$ cat src/rtl/fu_issue_queue_if.sv
// fu_issue_queue_if: RS-issue / FU handshake bundle; slave = queue side, master = RS+FU side
interface fu_issue_queue_if #(
  parameter int ENTRY_WIDTH = 64,
  parameter int ROB_WIDTH   = 4,
  parameter int DEPTH       = 2
);
  logic                         flush;
  logic                         issue_valid;
  logic [ENTRY_WIDTH-1:0]       issue_entry;
  logic [ROB_WIDTH-1:0]         issue_rob_id;
  logic                         busy;
  logic                         fu_valid;
  logic [ENTRY_WIDTH-1:0]       fu_entry;
  logic [ROB_WIDTH-1:0]         fu_rob_id;
  logic                         fu_ready;
  logic [$clog2(DEPTH+1)-1:0]   occupancy;
  logic                         overflow_err;
  modport slave (
    input  flush, issue_valid, issue_entry, issue_rob_id, fu_ready,
    output busy, fu_valid, fu_entry, fu_rob_id, occupancy, overflow_err
  );
  modport master (
    output flush, issue_valid, issue_entry, issue_rob_id, fu_ready,
    input  busy, fu_valid, fu_entry, fu_rob_id, occupancy, overflow_err
  );
endinterface

$ cat src/rtl/fu_issue_queue.sv
// fu_issue_queue: in-order FIFO between RS issue and an FU; ports clk, rst (sync active-low), q (issue in, fu out, busy/occupancy/overflow_err)
module fu_issue_queue #(
  parameter int ENTRY_WIDTH = 64,
  parameter int ROB_WIDTH   = 4,
  parameter int DEPTH       = 2
) (
  input logic clk,
  input logic rst,
  fu_issue_queue_if.slave q
);
  localparam int PW = $clog2(DEPTH);
  localparam int CW = $clog2(DEPTH + 1);
  localparam int DW = ENTRY_WIDTH + ROB_WIDTH;
  logic [DW-1:0] mem [DEPTH];
  logic [PW-1:0] wp, rp;
  logic [CW-1:0] count;
  logic          full, push, pop, ovf;
  assign full = count == CW'(DEPTH);
  assign push = q.issue_valid && !full && !q.flush;
  assign pop  = count != '0 && q.fu_ready && !q.flush;
  always_ff @(posedge clk)
    if (push) mem[wp] <= {q.issue_rob_id, q.issue_entry};
  always_ff @(posedge clk) begin
    if (!rst) begin
      count <= '0;
      wp    <= '0;
      rp    <= '0;
      ovf   <= 1'b0;
    end else begin
      if (q.issue_valid && full) ovf <= 1'b1;
      if (q.flush) begin
        count <= '0;
        wp    <= '0;
        rp    <= '0;
      end else begin
        if (push) wp <= wp == PW'(DEPTH - 1) ? '0 : wp + PW'(1);
        if (pop) rp <= rp == PW'(DEPTH - 1) ? '0 : rp + PW'(1);
        count <= push && !pop ? count + CW'(1) : pop && !push ? count - CW'(1) : count;
      end
    end
  end
  assign q.fu_valid     = count != '0;
  assign q.busy         = full;
  assign q.occupancy    = count;
  assign q.overflow_err = ovf;
  assign {q.fu_rob_id, q.fu_entry} = q.fu_valid ? mem[rp] : '0;
endmodule

$ cat src/flat_wrapper.sv
// flat-port wrapper written by rule: the top's interface ports become plain ports
module fu_issue_queue_flat 
#(
  parameter int ENTRY_WIDTH = 64,
  parameter int ROB_WIDTH   = 4,
  parameter int DEPTH       = 2
)
  (clk, rst, q_flush, q_issue_valid, q_issue_entry, q_issue_rob_id, q_fu_ready, q_busy, q_fu_valid, q_fu_entry, q_fu_rob_id, q_occupancy, q_overflow_err);
  fu_issue_queue_if #(.ENTRY_WIDTH(ENTRY_WIDTH), .ROB_WIDTH(ROB_WIDTH), .DEPTH(DEPTH)) q_i ();
  input logic clk;
  input logic rst;
  input wire logic [$bits(q_i.flush)-1:0] q_flush;
  input wire logic [$bits(q_i.issue_valid)-1:0] q_issue_valid;
  input wire logic [$bits(q_i.issue_entry)-1:0] q_issue_entry;
  input wire logic [$bits(q_i.issue_rob_id)-1:0] q_issue_rob_id;
  input wire logic [$bits(q_i.fu_ready)-1:0] q_fu_ready;
  output wire logic [$bits(q_i.busy)-1:0] q_busy;
  output wire logic [$bits(q_i.fu_valid)-1:0] q_fu_valid;
  output wire logic [$bits(q_i.fu_entry)-1:0] q_fu_entry;
  output wire logic [$bits(q_i.fu_rob_id)-1:0] q_fu_rob_id;
  output wire logic [$bits(q_i.occupancy)-1:0] q_occupancy;
  output wire logic [$bits(q_i.overflow_err)-1:0] q_overflow_err;
  assign q_i.flush = q_flush;
  assign q_i.issue_valid = q_issue_valid;
  assign q_i.issue_entry = q_issue_entry;
  assign q_i.issue_rob_id = q_issue_rob_id;
  assign q_i.fu_ready = q_fu_ready;
  assign q_busy = q_i.busy;
  assign q_fu_valid = q_i.fu_valid;
  assign q_fu_entry = q_i.fu_entry;
  assign q_fu_rob_id = q_i.fu_rob_id;
  assign q_occupancy = q_i.occupancy;
  assign q_overflow_err = q_i.overflow_err;
  fu_issue_queue #(.ENTRY_WIDTH(ENTRY_WIDTH), .ROB_WIDTH(ROB_WIDTH), .DEPTH(DEPTH)) u_core (.clk(clk), .rst(rst), .q(q_i));
endmodule
$ cat config.mk
export PLATFORM = ihp-sg13g2
export DESIGN_NAME = fu_issue_queue_flat
export DESIGN_NICKNAME = d
export VERILOG_FILES = /design/src/rtl/fu_issue_queue_if.sv /design/src/rtl/fu_issue_queue.sv /design/src/flat_wrapper.sv
export SDC_FILE = /design/constraint.sdc
export NUM_CORES = 1
export LEC_CHECK = 0
export BUFFER_PORTS_ARGS = -buffer_cell sg13g2_buf_2
export CORE_UTILIZATION = 40
export DETAILED_ROUTE_END_ITERATION = 6
export PLACE_DENSITY_LB_ADDON = 0.08
export SLEW_MARGIN = 20
export SYNTH_ARGS = -nofsm -noshare
export SYNTH_HDL_FRONTEND = slang
export SYNTH_SLANG_ARGS = --single-unit
$ cat constraint.sdc
create_clock -name clk -period 1.3 [get_ports clk]
set_clock_uncertainty 0.1 [all_clocks]
set_input_delay 0.13 -clock clk [delete_from_list [all_inputs] [get_ports clk]]
set_output_delay 0.13 -clock clk [all_outputs]
set_load 0.01 [all_outputs]
* Yosys cells after proc, flatten, opt, wreduce, memory -nomap -nowiden
Memories as Yosys holds them, arrays and structs flattened. A register that Yosys moved wholly into a read port is not among the register bits. Index checks and enable logic that the tools add are counted.
Word-level totals: bits in registers 5, memory bits (writable) 136, input bits 73, output and inout port bits 73, memories kept 1
Memory list:
- u_core.mem | depth 2, bits a word 68, rd ports 1, clocked after memory_dff 1, wr ports 1, line fu_issue_queue.sv:14 | logic [DW-1:0] mem [DEPTH];
Operators by class: add/subtract/negate cells 4, equality and inequality tests 1, muxes and demuxes 9, bitwise operators 1, reduce and logical (&&, ||, !) cells 14
Operators with widths (number):
- 68-bit two-way mux | 1
- 1-bit logical AND | 7
- 1-bit two-way mux | 6
- 1-bit zero test | 4
- 2-bit two-way mux | 2
- 2-bit nonzero test | 2
- 1-bit adder, second input constant | 2
- 2-bit by 1-bit adder with 2-bit output, second input constant | 1
- 2-bit == test, second input constant | 1
- 2-bit OR reduction | 1
- 2-bit by 1-bit subtractor with 2-bit output, second input constant | 1
- 1-bit inverter | 1

* Longest topological paths before layout
Gate-level depths: netlist (run 1).
word-level depth 8, mapped depth 8

* Worst setup path after synthesis (run 1)
OpenSTA, ideal clock, no wires.
path type register to register, start point register u_core.count[0] (netlist: u_core.q.occupancy[0]), end point memory u_core.mem[0][30] (netlist bit), setup time 0.122 ns, arrival 0.986 ns, path slack 0.092 ns, cell stages (with the launch flop) 9, path buffers 4, period minus slack after synthesis 1.208 ns, cells stage by stage dfrbpq_1 -> buf_8 -> nand2b_2 -> inv_4 -> nor4_2 -> buf_8 -> buf_16 -> buf_8 -> mux2_1
On the way: longest elaborated chain between the ends 6
Ends and longest elaborated chain:
- start, declared | line fu_issue_queue.sv:16 | logic [CW-1:0] count;
- start signal, assigned | line fu_issue_queue.sv:38 | count <= push && !pop ? count + CW'(1) : pop && !push ? count - CW'(1) : count;
- 2-bit == test | line fu_issue_queue.sv:18 | assign full = count == CW'(DEPTH);
- named net q_busy | line flat_wrapper.sv:17 | output wire logic [$bits(q_i.busy)-1:0] q_busy;
- 1-bit zero test | line fu_issue_queue.sv:19 | assign push = q.issue_valid && !full && !q.flush;
- 1-bit logical AND (2 in series) | line fu_issue_queue.sv:19
- 1-bit two-way mux | line fu_issue_queue.sv:22 | if (push) mem[wp] <= {q.issue_rob_id, q.issue_entry};
- 1-bit two-way mux (implied by the code) | line fu_issue_queue.sv:22
- end, declared | line fu_issue_queue.sv:14
The timed path passes the listed nets, and every way through them passes these cells.

* Final worst setup path (run 1)
start point register u_core.count[1] (netlist: u_core.q.occupancy[1]), end point memory u_core.mem[1][62] (netlist bit)
On the way: longest elaborated chain between the ends 6
Ends and longest elaborated chain (line):
- 2-bit == test | fu_issue_queue.sv:18
- 1-bit zero test | fu_issue_queue.sv:19
- 1-bit logical AND (2 in series) | fu_issue_queue.sv:19
- 1-bit two-way mux | fu_issue_queue.sv:22
- 1-bit two-way mux (implied by the code) | fu_issue_queue.sv:22
No other way between the ends.

==> metrics.yaml, run 1 <==
violated_checks: "max-fanout violations, negative setup slack"
worst_setup_path_start_kind: "flop"
htree_num_levels: 5
grt_pass1_wl_um: 36500
setup.worst_path.end: "u_core.mem[1][62]"
yosys_register_bits: 142
clkSlewWorstSetupHoldPaths_ns: 0.03
num_io_pins: 146
result_of_the_run: "finished, violations left"
pwr_density_cell_nw_per_um2: 730
drv.max_cap_violation_count: 0
worst-setup-path-type: "reg -> reg"
antenna_left: 0
regToRegStartpoint: "u_core.q.occupancy[1]"
clockRootBuffer: "sg13g2_buf_8"
globalRouteOverflowTotal: 0
worst_r2r_path_depth: 9
num-fill-cells: 1359
route.metal3.wl_um: 10900
cts_buffers: 49
synth.area.top_cells: "sg13g2_dfrbpq_1, sg13g2_mux2_1, sg13g2_a21oi_1"
hold_path_class: "reg -> reg"
wirelength_metal2_um: 13400
synthToLayoutAreaGrowth_pct: 60.2
post-route-period-util: 1.07
initial_core_util: 0.410
drt_first_iter_violations: 172
grt.total_usage: 0.0732
numPortBuffers: 145
cp-end-kind: "flop"
clkLatencyLatePin_ns: 0.36
slew_viol_final: 0
clockBufferDepth: 3
dpl.hpwl_um: 17400
leakage_nw: 832
seq_area_frac_synth: 0.577
worst_slew_margin_rel: 0.919
rsz_0062_raised_after_global_routing: "true"
antennaDiodeCount: 0
drive_above_1_share: 0.329
finalHoldViolations: 0
die_height_um: 209
vias: 5109
synth-warning-count: 1
post_synth_inst_count: 554
grt_pass1_vias: 5665
placed_cell_area_um2: 14400
synthDistinctLibCells: 24
seqCellArea_um2: 6960
critical_path_peak_fanout: 8
layout_min_cycle_time_ns: 1.39
reg2reg_setup_slack_ns: -0.09
netlist_area_um2: 12000
routed_via_density: 4.90
initial_antenna_violation_count: 0
yosys.area.top_type_share: 0.577
wl_metal4_um: 209
synth_area_leader_cell: "sg13g2_dfrbpq_1"
reg2reg_to: "u_core.mem[1][62]"
drt_pre_antenna_iters: 4
postSynthAreaPerCell_um2: 21.7
detail_route.wl_per_cell_um: 23.5
finalNetCount: 1104
power_mw: 14.1
worst_hold_startpoint: "u_core.mem[1][5]"
well_tap_count: 0
fp.coreArea_um2: 29400
post-route-drc-count: 0
finalWeightedCongestion: 0.531
routed_wl_um: 24500
multiInputGateArea_um2: 4800
pins_over_their_fanout_limit: 1
vdd_ir_drop_max_mv: 18.0
setup_slack_of_the_critical_path_after_layout_ns: -0.0898
floorplan.die_area_um2: 43500
cts_tree: "built"
fmax_mhz: 720
maximum_number_of_pins_on_one_net_before_global_route_repair: 17
worst_ep_arrival_time_ns: 1.54
startpoint: "u_core.q.occupancy[1]"
crit_required_ns: 1.45
finalSetupViolations: 176
cts.sinks: 142
die_width_um: 209
placement_rows: 45
worst-slew-pin-transition_ns: 0.202
post-route-cell-area_um2: 19300
## kinds of logic (layout without fill, tap and decap cells)
logic type	count (synthesis)	count (layout)	synth area share
other cells	1	142	0.000603
flops	142	142	0.577
xor+xnor	1	1	0.00121
buf+inv	46	394	0.0518
compound gates	76	76	0.0575
mux	137	137	0.206
simple gates	151	151	0.105
## worst min-delay path by stage
stage	end	slack [ns]	depth (start not counted)
2_1_floorplan	u_core.q.overflow_err	0.12	1
3_3_place_gp	u_core.mem[0][7]	0.21	1
3_5_place_dp	u_core.mem[1][19]	0.21	1
4_1_cts	u_core.mem[0][9]	0.20	3
5_1_grt	u_core.mem[0][6]	0.20	3
6_report	u_core.mem[1][5]	0.21	1
## cell type report
cell class                 count  area share
sequential                   142       0.361
timing repair buffer         327       0.253
multi-input combinational    365       0.249
clock buffer                  49      0.0780
tie                          142      0.0534
clock inverter                14     0.00395
inverter                       4     0.00207
## cells in the mapped netlist
| cell | n |
|---|---|
| sg13g2_buf_8 | 10 |
| sg13g2_nand2_1 | 69 |
| sg13g2_inv_4 | 1 |
| sg13g2_nor2b_1 | 1 |
| sg13g2_nand3b_1 | 2 |
| sg13g2_buf_4 | 6 |
| sg13g2_a21o_1 | 1 |
| sg13g2_nand3_1 | 1 |
| sg13g2_and2_1 | 1 |
| sg13g2_nor2_1 | 4 |
| sg13g2_nand2b_2 | 1 |
| sg13g2_a21oi_1 | 73 |
| sg13g2_xor2_1 | 1 |
| sg13g2_nand2b_1 | 70 |
| sg13g2_o21ai_1 | 2 |
| sg13g2_buf_2 | 5 |
| sg13g2_dfrbpq_1 | 142 |
| sg13g2_buf_1 | 19 |
| sg13g2_nand4_1 | 1 |
| sg13g2_buf_16 | 2 |
| sg13g2_inv_1 | 3 |
| sg13g2_mux2_1 | 137 |
| sg13g2_nor4_2 | 1 |
| sg13g2_tiehi | 1 |
## critical path, stage by stage (launching register included)
cell and delay (ns):
sg13g2_dfrbpq_2 0.19, sg13g2_buf_2 0.09, sg13g2_buf_8 0.07, sg13g2_nand2b_2 0.06
sg13g2_buf_1 0.10, sg13g2_nand4_1 0.20, sg13g2_buf_4 0.16, sg13g2_buf_8 0.09
sg13g2_buf_16 0.08, sg13g2_mux2_1 0.13
## power by group
group | total (mW) | internal [mW] | switching (mW)
sequential | 7.33 | 7.03 | 0.300
combinational | 1.51 | 0.974 | 0.537
clock | 5.24 | 3.68 | 1.56
## registers in the layout, indices dropped and copies added, names as in the netlist, named ones only
name                   cells
u_core.mem               136
u_core.q.occupancy         2
u_core.q.overflow_err      1
u_core.rp                  1
u_core.wp                  1
## layout by cell type (no fill, tap or decap)
master,count
sg13g2_a21oi_2,58
sg13g2_dlygate4sd3_1,73
sg13g2_nor2_2,1
sg13g2_nand3b_1,2
sg13g2_inv_4,1
sg13g2_inv_8,1
sg13g2_dfrbpq_1,139
sg13g2_buf_1,31
sg13g2_o21ai_1,2
sg13g2_buf_2,160
sg13g2_buf_8,66
sg13g2_buf_16,42
sg13g2_nand2_2,5
sg13g2_nor4_2,1
sg13g2_xor2_1,1
sg13g2_inv_1,16
sg13g2_nand2b_2,1
sg13g2_nor2b_1,1
sg13g2_nand2_1,64
sg13g2_tiehi,142
sg13g2_nand4_1,1
sg13g2_nor2_1,3
sg13g2_mux2_1,137
sg13g2_nand3_1,1
sg13g2_a21oi_1,15
sg13g2_nand2b_1,70
sg13g2_dfrbpq_2,3
sg13g2_and2_1,1
sg13g2_a21o_1,1
sg13g2_buf_4,4
## metrics by stage
stage          TNS (ns)  hold slack (ns)  std cells  worst slack [ns]   util
3_5_place_dp          0            0.210        864            0.0315  0.491
6_report          -8.73            0.213       1043           -0.0898  0.656
5_1_grt          -19.53            0.201       1043            -0.164  0.656
4_1_cts           -5.71            0.200       1008            -0.108  0.623
2_1_floorplan         0            0.119        695            0.0924      -
3_3_place_gp          0            0.208        864            0.0628  0.491
## per-layer routing
layer / vias to the layer above / GRT usage / part of all wire
Metal1: 2834 / - / -
Metal2: 2236 / 0.171 / 0.55
Metal3: 39 / 0.125 / 0.45
Metal4: 0 / 0.00123 / 0.0085
Metal5: - / 0 / 0
## timing repair
item                       4_1_cts  5_1_grt
gates resized for setup        139       83
setup endpoints to repair       69      173
hold buffers                    73        0
pin swaps                       21        4
hold endpoints to repair       142        0
setup buffers                    8       36
No activity file was read; power rests on OpenSTA's default activity.
==> run 2: changes to the inputs <==
clock period = 1.2 ns   (was 1.3 ns; I/O delays follow)
==> metrics.yaml, run 2 (synthesis results as in run 1) <==
result_of_the_run: "finished, violations left"
violated_checks: "max-fanout violations, negative setup slack"
finish.cell_count_without_fillers: 1026
critical_path_peak_fanout: 7
post-route-period-util: 1.12
vdd_ir_drop_max_mv: 20.6
reg2reg_to: "u_core.mem[0][24]"
pre_cts_setup_slack_ns: -0.0493
grt_pass1_vias: 5703
cp-end-kind: "primary output"
drt_first_iter_violations: 187
cts_tree: "built"
grt.total_usage: 0.0752
initial_core_util: 0.410
seqCellArea_um2: 6960
post-route-drc-count: 0
grt_pass1_wl_um: 37700
largest_register_ff_count: 136
power_mw: 15.3
max_flop_register: "u_core.mem"
place_inst: 868
worst_ep_arrival_time_ns: 1.13
worst-setup-path-type: "reg -> out"
clockBufferDepth: 3
dpl.hpwl_um: 17300
detail_route.wl_per_cell_um: 23.8
finalSetupViolations: 69
fmax_mhz: 743
routed_wl_um: 24400
worst_setup_path_start_kind: "flop"
floorplan.die_area_um2: 43500
slew_viol_final: 0
finalNetCount: 1087
layout.cells.most_common: "sg13g2_buf_2"
worst_r2r_path_depth: 7
cts.sinks: 142
antennaDiodeCount: 0
numPortBuffers: 145
initial_antenna_violation_count: 0
wirelength_metal2_um: 13700
reg2reg_setup_slack_ns: 0.01
num_io_pins: 146
well_tap_count: 0
leakage_nw: 844
clockRootBuffer: "sg13g2_buf_8"
clkSlewWorstSetupHoldPaths_ns: 0.03
maximum_number_of_pins_on_one_net_before_global_route_repair: 17
finalWeightedCongestion: 0.527
setup_slack_of_the_critical_path_after_layout_ns: -0.145
fin_setup_tns_ns: -8.47
rsz_0062_raised_after_global_routing: "true"
htree_num_levels: 5
startpoint: "u_core.q.occupancy[0]"
layout_min_cycle_time_ns: 1.35
cts_buffers: 49
die_height_um: 209
drive_above_1_share: 0.327
setup.worst_path.end: "q_fu_entry[34]"
num-fill-cells: 1375
routed_via_density: 4.88
drv.max_cap_violation_count: 0
globalRouteOverflowTotal: 0
worst-slew-pin-transition_ns: 0.175
clkLatencyLatePin_ns: 0.37
pwr_density_cell_nw_per_um2: 805
synthToLayoutAreaGrowth_pct: 57.3
regToRegStartpoint: "u_core.q.occupancy[0]"
antenna_left: 0
multiInputGateArea_um2: 4810
placement_rows: 45
pins_over_their_fanout_limit: 1
die_width_um: 209
wl_metal4_um: 200
vias: 5009
crit_required_ns: 0.98
hold_path_class: "reg -> reg"
post-route-util: 0.645
drt_pre_antenna_iters: 4
fp.coreArea_um2: 29400
worst_slew_margin_rel: 0.930
finalHoldViolations: 0
most-common-layout-cells: "sg13g2_buf_2, sg13g2_tiehi, sg13g2_dfrbpq_1, sg13g2_mux2_1, sg13g2_dlygate4sd3_1"
route.metal3.wl_um: 10500
-- run 2: per-layer routing --
layer | global-route usage | vias to the layer above | part of all wire
Metal1 | - | 2801 | -
Metal2 | 0.185 | 2176 | 0.56
Metal3 | 0.121 | 32 | 0.43
Metal4 | 0.00133 | 0 | 0.0082
Metal5 | 0 | - | 0
-- run 2: area by class of cell --
type	instances	share of cell area
Sequential cell	142	0.367
Clock buffer	49	0.0794
Tie cell	142	0.0544
Timing Repair Buffer	310	0.239
Inverter	4	0.00211
Clock inverter	14	0.00402
Multi-Input combinational cell	365	0.254
-- run 2: worst min-delay path by stage --
stage                          startpoint               endpoint  slack (ns)  cells past startpoint
floorplan                             rst  u_core.q.overflow_err        0.11                      1
global placement    u_core.q.overflow_err  u_core.q.overflow_err        0.18                      2
detailed placement  u_core.q.overflow_err  u_core.q.overflow_err        0.19                      2
CTS                     q_issue_entry[45]      u_core.mem[0][45]        0.19                      3
global route            q_issue_entry[48]      u_core.mem[0][48]        0.19                      3
finish                  u_core.mem[1][41]      u_core.mem[1][41]        0.21                      1
-- run 2: where the power goes --
group          switching [mW]  internal [mW]
clock network            1.69           3.98
registers               0.318           7.62
logic                   0.586           1.06
total                    2.59           12.7
-- run 2: what timing repair did --
action                     4_1_cts  5_1_grt
hold buffers                    72        0
hold endpoints to repair       142        0
gates resized for setup        115       62
setup buffers                    8       16
pin swaps                        7        6
setup endpoints to repair      156      185
-- run 2: metrics by stage --
| stage | hold WS [ns] | area, µm² |
|---|---|---|
| floorplan | 0.109 | 13100 |
| CTS | 0.188 | 18200 |
| finish | 0.214 | 18900 |
| global placement | 0.178 | 14600 |
| global route | 0.187 | 18900 |
| detailed placement | 0.192 | 14600 |
-- run 2: worst max-delay path: stages (launching register included) --
cell and delay [ns]:
sg13g2_dfrbpq_2 0.19, sg13g2_buf_8 0.08, sg13g2_nor2_2 0.13, sg13g2_buf_8 0.14
sg13g2_buf_8 0.09, sg13g2_a21oi_1 0.04, sg13g2_buf_2 0.09
==> run 3: changes to the inputs <==
CORE_MARGIN = 20   (was not set)
==> metrics.yaml, run 3 (synthesis results as in run 1) <==
reg2reg_to: "u_core.mem[0][34]"
place_inst: 865
pre_cts_setup_slack_ns: -0.190
cts_buffers: 49
fmax_mhz: 727
detail_route.wl_per_cell_um: 24.9
clock_power_share: 0.374
timing.hold.ws_ns: 0.199
leakage_nw: 849
worst-slew-pin-transition_ns: 0.175
route.metal3.wl_um: 10700
die_width_um: 214
clockBufferDepth: 3
vias: 5024
worst_slew_margin_rel: 0.930
crit_chain: "buf_8 -> nor2_2 -> buf_8 -> buf_2 -> a21oi_2 -> buf_2"
combPwrFrac: 0.105
drv.max_cap_violation_count: 0
worstSetupPathDepth: 6
cp-end-kind: "primary output"
post-route-util: 0.635
timing.critical_path.slowest_cell_delay_ns: 0.19
worst-setup-path-type: "reg -> out"
dpl.hpwl_um: 18200
finalWeightedCongestion: 0.538
slew_viol_final: 0
grt.total_usage: 0.0738
layout_min_cycle_time_ns: 1.38
startpoint: "u_core.q.occupancy[0]"
finalHoldViolations: 0
initial_antenna_violation_count: 0
routed_via_density: 4.95
htree_num_levels: 5
pins_over_their_fanout_limit: 1
clkLatencyLatePin_ns: 0.36
hold_path_class: "reg -> reg"
power.share.switching: 0.172
critical_path_buf_inv_count: 4
post-route-drc-count: 0
finalSetupViolations: 69
rsz_0062_raised_after_global_routing: "true"
antennaDiodeCount: 0
cts.sinks: 142
post-route-cell-area_um2: 18700
max_flop_register: "u_core.mem"
reg2reg_setup_slack_ns: 0.01
grt_pass1_vias: 5606
wirelength_metal2_um: 14100
largest_register_ff_count: 136
most-common-layout-cells: "sg13g2_buf_2, sg13g2_tiehi, sg13g2_dfrbpq_1, sg13g2_mux2_1, sg13g2_dlygate4sd3_1"
pwr-share-seq: 0.521
fp.coreArea_um2: 29500
numPortBuffers: 145
placed_cell_area_um2: 14400
drt_pre_antenna_iters: 4
drt_first_iter_violations: 147
grt_pass1_wl_um: 38200
crit_required_ns: 0.98
worst_ep_arrival_time_ns: 1.16
die_height_um: 214
maximum_number_of_pins_on_one_net_before_global_route_repair: 17
num_io_pins: 146
worst_path_max_delay_cell: "sg13g2_dfrbpq_2"
switchingPower_mw: 2.63
result_of_the_run: "finished, violations left"
initial_core_util: 0.409
setup.worst_path.end: "q_fu_entry[62]"
cts_tree: "built"
critical_path_peak_fanout: 7
setup_slack_of_the_critical_path_after_layout_ns: -0.176
worst_r2r_path_depth: 8
vdd_ir_drop_max_mv: 11.5
antenna_left: 0
finalNetCount: 1076
worst_path_dominant_cell_family: "buffers and inverters"
routed_wl_um: 25200
fin_setup_tns_ns: -8.98
drive_above_1_share: 0.335
worst_setup_path_start_kind: "flop"
layout.cells.most_common: "sg13g2_buf_2"
synthToLayoutAreaGrowth_pct: 55.3
post-route-period-util: 1.15
pwr_density_cell_nw_per_um2: 815
internal_power_mw: 12.6
placement_rows: 45
well_tap_count: 0
violated_checks: "max-fanout violations, negative setup slack"
clockRootBuffer: "sg13g2_buf_8"
clkSlewWorstSetupHoldPaths_ns: 0.02
globalRouteOverflowTotal: 0
wl_metal4_um: 407
regToRegStartpoint: "u_core.q.occupancy[0]"
floorplan.die_area_um2: 45600
finish.cell_count_without_fillers: 1015
power_mw: 15.2
==> run 3: worst min path at each step <==
stage                           from                     to  slack (ns)  cells after the start
6_report       u_core.q.overflow_err  u_core.q.overflow_err        0.20                      2
3_3_place_gp                     rst  u_core.q.overflow_err        0.20                      2
3_5_place_dp                     rst  u_core.q.overflow_err        0.21                      2
2_1_floorplan                    rst  u_core.q.overflow_err        0.11                      1
4_1_cts            q_issue_entry[51]      u_core.mem[0][51]        0.17                      3
5_1_grt            q_issue_entry[52]      u_core.mem[0][52]        0.18                      3
==> run 3: power by group through the flow <==
stage / Combinational, mW / Sequential [mW] / Clock [mW]
CTS: 1.53 / 7.95 / 5.78
global placement: 1.18 / 7.97 / 0
floorplan: 0.896 / 7.87 / 0
finish: 1.60 / 7.95 / 5.70
global route: 1.75 / 8.03 / 6.02
detailed placement: 1.20 / 8.00 / 0
==> run 3: layout make-up <==
class	instances	area (µm²)
inverter	4	27.2
tie	142	1030
multi-input combinational	365	4840
sequential	142	6960
fill	1441	10800
clock inverter	14	76.2
timing repair buffer	299	4270
clock buffer	49	1500
==> run 3: repair_timing <==
action,CTS,global route
endpoints found under the setup margin,86,193
hold buffers,72,0
hold endpoints to repair,142,0
setup buffers,6,9
gates resized for setup,129,63
pin swaps,4,15
==> run 3: tightest hold or removal path: cells and delay by family, from the launching register on <==
family	cells	cell delay, ns
DFF	1	0.19
and+or+nand+nor	1	0.03
AOI/OAI and AO/OA	1	0.05
==> run 3: metal layers <==
metal | vias up | track usage | part of all wire
Metal1 | 2767 | - | -
Metal2 | 2218 | 0.191 | 0.56
Metal3 | 39 | 0.113 | 0.42
Metal4 | 0 | 0.000588 | 0.016
Metal5 | - | 0 | 0
